<file path="config.mk">
export PLATFORM = ihp-sg13g2
export DESIGN_NAME = apb_fifo_completer
export DESIGN_NICKNAME = d
export VERILOG_FILES = /design/src/rtl/apb_fifo_pkg.sv /design/src/rtl/apb_fifo_completer.sv
export SDC_FILE = /design/constraint.sdc
export NUM_CORES = 1
export LEC_CHECK = 0
export ABC_AREA = 1
export CAP_MARGIN = 40
export CORE_ASPECT_RATIO = 1.25
export CORE_MARGIN = 18
export CORE_UTILIZATION = 25
export DETAILED_ROUTE_END_ITERATION = 8
export DONT_BUFFER_PORTS = 1
export GPL_TIMING_DRIVEN = 0
export PLACE_DENSITY = 0.44
export SLEW_MARGIN = 30
export SYNTH_ARGS = -nofsm -noshare
export SYNTH_HDL_FRONTEND = slang
export SYNTH_SLANG_ARGS = --single-unit
export TNS_END_PERCENT = 30
</file>
<file path="constraint.sdc">
create_clock -name clk -period 1.57 [get_ports clk]
set_clock_uncertainty 0.2 [all_clocks]
set_input_delay 0.314 -clock clk [delete_from_list [all_inputs] [get_ports clk]]
set_output_delay 0.314 -clock clk [all_outputs]
set_load 0.01 [all_outputs]
</file>
<file path="src/rtl/apb_fifo_pkg.sv">
// Shared definitions for the APB front end of the synchronous FIFO:
// register offsets, STATUS bit positions and the read-handshake FSM states.
package apb_fifo_pkg;

  localparam int unsigned DATA_OFF   = 'h0;
  localparam int unsigned STATUS_OFF = 'h4;
  localparam int unsigned THRESH_OFF = 'h8;
  localparam int unsigned IRQEN_OFF  = 'hC;

  localparam int unsigned ST_EMPTY   = 0;
  localparam int unsigned ST_FULL    = 1;
  localparam int unsigned ST_OVF     = 2;
  localparam int unsigned ST_UNF     = 3;
  localparam int unsigned ST_LVL_LSB = 8;

  localparam int unsigned IE_LEVEL = 0;
  localparam int unsigned IE_ERR   = 1;

  typedef enum logic [1:0] {
    IDLE = 2'd0,
    POP  = 2'd1,
    DONE = 2'd2
  } state_t;

endpackage

</file>
<file path="src/rtl/apb_fifo_completer.sv">
// APB3 completer fronting an external synchronous FIFO: DATA push/pop,
// status with sticky errors, locally tracked level and a threshold interrupt.
module apb_fifo_completer
  import apb_fifo_pkg::*;
#(
  parameter int DATA_W = 8,
  parameter int DEPTH  = 16,
  parameter int ADDR_W = 4
) (
  input  logic              clk,
  input  logic              rst_n,
  input  logic              psel,
  input  logic              penable,
  input  logic              pwrite,
  input  logic [ADDR_W-1:0] paddr,
  input  logic [31:0]       pwdata,
  output logic [31:0]       prdata,
  output logic              pready,
  output logic              pslverr,
  output logic              fifo_wr_en,
  output logic [DATA_W-1:0] fifo_din,
  output logic              fifo_rd_en,
  input  logic [DATA_W-1:0] fifo_dout,
  input  logic              fifo_full,
  input  logic              fifo_empty,
  output logic              irq
);

  localparam int LVL_W = $clog2(DEPTH) + 1;

  state_t           state;
  logic [LVL_W-1:0] level;
  logic             ovf, unf;
  logic [7:0]       thresh;
  logic [1:0]       irq_en;

  logic             access;
  logic [ADDR_W-1:0] off;
  logic             hit_data, hit_status, hit_thresh, hit_irqen, mapped;
  logic [31:0]      reg_rdata;
  logic             unused_bits;

  assign access     = psel & penable;
  assign off        = {paddr[ADDR_W-1:2], 2'b00};
  assign hit_data   = (off == ADDR_W'(DATA_OFF));
  assign hit_status = (off == ADDR_W'(STATUS_OFF));
  assign hit_thresh = (off == ADDR_W'(THRESH_OFF));
  assign hit_irqen  = (off == ADDR_W'(IRQEN_OFF));
  assign mapped     = hit_data | hit_status | hit_thresh | hit_irqen;
  assign fifo_din   = pwdata[DATA_W-1:0];
  assign unused_bits = ^{paddr[1:0], pwdata[31:8]};

  // Non-DATA register read mux; DATA reads are served by the FSM.
  always_comb begin
    reg_rdata = '0;
    if (hit_status) begin
      reg_rdata[ST_EMPTY] = fifo_empty;
      reg_rdata[ST_FULL]  = fifo_full;
      reg_rdata[ST_OVF]   = ovf;
      reg_rdata[ST_UNF]   = unf;
      reg_rdata[ST_LVL_LSB +: 8] = 8'(level);
    end else if (hit_thresh) begin
      reg_rdata[7:0] = thresh;
    end else if (hit_irqen) begin
      reg_rdata[1:0] = irq_en;
    end
  end

  // Bus responses are combinational so writes finish in the first access
  // cycle; gating with rst_n makes them collapse as soon as reset asserts.
  always_comb begin
    pready     = 1'b0;
    pslverr    = 1'b0;
    prdata     = '0;
    fifo_wr_en = 1'b0;
    fifo_rd_en = 1'b0;
    if (rst_n && access) begin
      unique case (state)
        IDLE: begin
          if (!mapped) begin
            pready  = 1'b1;
            pslverr = 1'b1;
          end else if (pwrite) begin
            pready = 1'b1;
            if (hit_data) begin
              if (fifo_full) pslverr    = 1'b1;
              else           fifo_wr_en = 1'b1;
            end
          end else if (hit_data) begin
            if (fifo_empty) begin
              pready  = 1'b1;
              pslverr = 1'b1;
            end else begin
              fifo_rd_en = 1'b1;
            end
          end else begin
            pready = 1'b1;
            prdata = reg_rdata;
          end
        end
        POP: begin
          pready = 1'b1;
          prdata = 32'(fifo_dout);
        end
        default: ;
      endcase
    end
  end

  always_ff @(posedge clk or negedge rst_n) begin
    if (!rst_n) begin
      state  <= IDLE;
      level  <= '0;
      ovf    <= 1'b0;
      unf    <= 1'b0;
      thresh <= '0;
      irq_en <= '0;
      irq    <= 1'b0;
    end else begin
      unique case (state)
        IDLE: if (fifo_rd_en) state <= POP;
        POP: begin
          state <= DONE;
          if (level != '0) level <= level - 1'b1;
        end
        DONE: if (!access) state <= IDLE;
        default: state <= IDLE;
      endcase

      if (fifo_wr_en && level < LVL_W'(DEPTH)) level <= level + 1'b1;

      if (access && state == IDLE && mapped) begin
        if (pwrite) begin
          if (hit_data && fifo_full) ovf <= 1'b1;
          if (hit_status) begin
            if (pwdata[ST_OVF]) ovf <= 1'b0;
            if (pwdata[ST_UNF]) unf <= 1'b0;
          end
          if (hit_thresh) thresh <= pwdata[7:0];
          if (hit_irqen)  irq_en <= pwdata[1:0];
        end else if (hit_data && fifo_empty) begin
          unf <= 1'b1;
        end
      end

      irq <= (irq_en[IE_LEVEL] && thresh != '0 && 32'(level) >= 32'(thresh)) ||
             (irq_en[IE_ERR] && (ovf || unf));
    end
  end

endmodule

</file>
==> load_flow_metrics.sql <==
INSERT INTO impl_metrics (metric_group, metric, value, unit) VALUES
('status', 'run_status', 'finished clean', ''),
('synth', 'mappedNetlistArea', '0.002589', 'mm^2'),
('timing', 'maxSlewHeadroom', '0.9195', ''),
('clock_tree', 'cts.htree.levels', '2', ''),
('grt', 'antenna_found_initial', '0', ''),
('die', 'num_io_pins', '96', ''),
('place', 'place_congestion', '0.5117', ''),
('synth', 'yosys_warnings', '1', ''),
('timing', 'final-setup-viol-count', '0', ''),
('timing', 'hold_viol_final', '0', ''),
('synth', 'synth_sequential_area_ratio', '0.3785', ''),
('critical_path', 'path_cells', 'nand2_2, nor2_2, inv_2, buf_2, buf_4, buf_8, nor3_2', ''),
('die', 'die_area', '0.01903', 'mm^2'),
('cells_and_area', 'areaGrowthSynthToFinish', '19.90', '%'),
('timing', 'rsz0062_at_grt', 'yes', ''),
('synth', 'synthMuxAreaShare', '0.02103', ''),
('synth', 'synth_simple_gate_area_share', '0.3210', ''),
('grt', 'globalRouteTotalUtil', '0.05157', ''),
('drt', 'antenna_viol_nets_final', '0', ''),
('synth', 'post_synth_xor_area_fraction', '0.02243', ''),
('critical_path', 'cp-start-kind', 'input pin', ''),
('clock_tree', 'tritoncts', 'built', ''),
('power_and_ir_drop', 'p_leak', '431.1', 'nW'),
('drt', 'route.detailed.vias_per_inst', '5.458', ''),
('timing', 'fmax', '0.6577', 'GHz'),
('die', 'dieHeight', '149.8', 'um'),
('die', 'floorplan.initialDensity', '0.2604', ''),
('critical_path', 'timing_worst_setup_path_type', 'input pin to output port', ''),
('job', 'cap_violations', '0', ''),
('grt', 'number_of_global_route_vias_before_repair', '1478', ''),
('synth', 'dominant_cells_by_area_after_synthesis', 'sg13g2_dfrbpq_1 38%, sg13g2_nand2_1 10%, sg13g2_buf_1 8.1%, sg13g2_nand3_1 6.0%, sg13g2_inv_1 4.8%', ''),
('timing', 'drv_fanout', '0', ''),
('synth', 'synth_cell_types', '25', ''),
('clock_tree', 'clock_tree.root_cell', 'sg13g2_buf_4', ''),
('drt', 'drc', '0', ''),
('clock_tree', 'cts_inserted_buffers', '5', ''),
('critical_path', 'path_buf_inv', '4', ''),
('synth', 'number_of_synthesized_register_bits', '20', ''),
('hold_path', 'holdCritPathClass', 'input pin to asynchronous set/reset pin', ''),
('timing', 'tightestPinTransition', '202.0', 'ps'),
('grt', 'largest_net_degree_at_the_start_of_global_routing', '22', ''),
('cells_and_area', 'share_of_final_layout_standard_cells_stronger_than_drive_strength_1', '0.1858', ''),
('power_and_ir_drop', 'power-per-cell-area', '403.8', 'mW/mm^2'),
('cells_and_area', 'finish.net_count', '306', ''),
('drt', 'metal3RoutedLength', '3132', 'um'),
('power_and_ir_drop', 'vdd.ir_drop.worst', '4422', 'uV'),
('place', 'placed_cells', '234', ''),
('cells_and_area', 'post-route-util', '0.3122', ''),
('critical_path', 'critPathTopFamily', 'buffers and inverters', ''),
('drt', 'drt_first_iter_violations', '58', ''),
('timing', 'slew_violations', '0', ''),
('clock_tree', 'cts_max_path_buffers', '2', ''),
('cells_and_area', 'num-fill-cells', '706', ''),
('timing', 'period_needed', '1520', 'ps'),
('critical_path', 'required', '1060', 'ps'),
('synth', 'yosysTopAreaCell', 'sg13g2_dfrbpq_1', ''),
('synth', 'largest_family_of_logic_cells_by_synthesized_area', 'simple AND/OR/NAND/NOR gates', ''),
('grt', 'global_route_wire_length_before_repair', '10310', 'um'),
('grt', 'overflow', '0', ''),
('synth', 'syn-instance-count', '212', ''),
('cells_and_area', 'antenna-diode-count', '0', ''),
('drt', 'via_count', '1381', ''),
('die', 'fp.coreArea', '0.009945', 'mm^2'),
('drt', 'routed_wl', '6965', 'um'),
('timing', 'hold_slack', '18.50', 'ps'),
('clock_tree', 'clk_pin_slew', '40', 'ps'),
('critical_path', 'crit_arrival', '1010', 'ps'),
('critical_path', 'worst_path_max_delay_cell', 'sg13g2_nor3_2', ''),
('clock_tree', 'cts.sinks', '20', ''),
('critical_path', 'crit_path_max_fanout', '8', ''),
('die', 'tap_cells', '0', '');
[timing repair]
item	4_1_cts	5_1_grt
endpoints found under the hold margin	1	0
gates resized for setup	24	8
hold buffers	1	0
pin swaps	4	7
setup buffers	4	9
cloned	0	0
endpoints found under the setup margin	22	18
[final timing paths]
kind | from | endpoint | slack [ps] | cells past startpoint
setup / recovery | penable | prdata[11] | 50 | 7
hold / removal | rst_n | state[0] | 20 | 0
setup reg to reg | state[1] | level[3] | 50 | 13
hold reg to reg | level[1] | level[1] | 110 | 2
max in group asynchronous | rst_n | thresh[6] | 1120 | 0
min in group clk | pwdata[3] | thresh[3] | 40 | 2
[power breakdown]
part | total (W) | internal, W | switching, W
logic | 0.000198 | 0.0000861 | 0.000112
registers | 0.000822 | 0.000781 | 0.0000405
clock network | 0.000233 | 0.000117 | 0.000116
[registers in the layout (all words and copies together) (netlist names)]
name	count
irq	1
irq_en	2
level	5
ovf	1
state	2
thresh	8
unf	1
[final cells by class]
type / count / area share
Sequential cell: 20 / 0.3162
Timing Repair Buffer: 18 / 0.05903
Tie cell: 19 / 0.04442
Clock buffer: 5 / 0.02338
Inverter: 24 / 0.04500
Multi-Input combinational cell: 138 / 0.4418
Buffer: 29 / 0.07013
[routing by layer]
metal / track usage / vias to the layer above / part of all wire
Metal1: - / 756 / -
Metal2: 0.1290 / 614 / 0.54
Metal3: 0.08273 / 11 / 0.45
Metal4: 0 / 0 / 0.0075
Metal5: 0 / - / 0
[metrics by stage]
| stage | cell area [um^2] | setup TNS, ps | setup WS [ps] | total power [W] |
|---|---|---|---|---|
| 3_3_place_gp | 2720 | -1302 | -231.2 | 0.001000 |
| 5_1_grt | 3104 | -599.2 | -55.04 | 0.001318 |
| 2_1_floorplan | 2720 | -34.19 | -11.28 | 0.0009591 |
| 3_5_place_dp | 2749 | -3019 | -229.1 | 0.001003 |
| 4_1_cts | 2987 | -10.54 | -6.281 | 0.001248 |
| 6_report | 3104 | 0 | 49.65 | 0.001253 |
[cells by family after synthesis]
kind of cell              count (synthesis)
AOI/OAI and AO/OA                        32
muxes                                     3
DFF                                      20
xor gates and xnor gates                  4
other                                     1
and+or+nand+nor                          99
buffers and inverters                    53
[cell usage in the layout, fill, tap and decap left out, drive strengths merged]
| master | netlist | routed |
|---|---|---|
| nand3b | 1 | 1 |
| o21ai | 11 | 11 |
| buf | 29 | 51 |
| nor3 | 12 | 12 |
| and2 | 1 | 1 |
| nor2b | 4 | 4 |
| dlygate4sd3 | 0 | 1 |
| mux2 | 3 | 3 |
| nand2 | 41 | 41 |
| nand4 | 1 | 1 |
| dfrbpq | 20 | 20 |
| nor2 | 19 | 19 |
| nand2b | 1 | 1 |
| nand3 | 17 | 17 |
| xnor2 | 4 | 4 |
| inv | 24 | 24 |
| nor4 | 2 | 2 |
| a221oi | 1 | 1 |
| a22oi | 8 | 8 |
| tielo | 1 | 19 |
| a21oi | 12 | 12 |
Power figures use the tool's default switching activity.
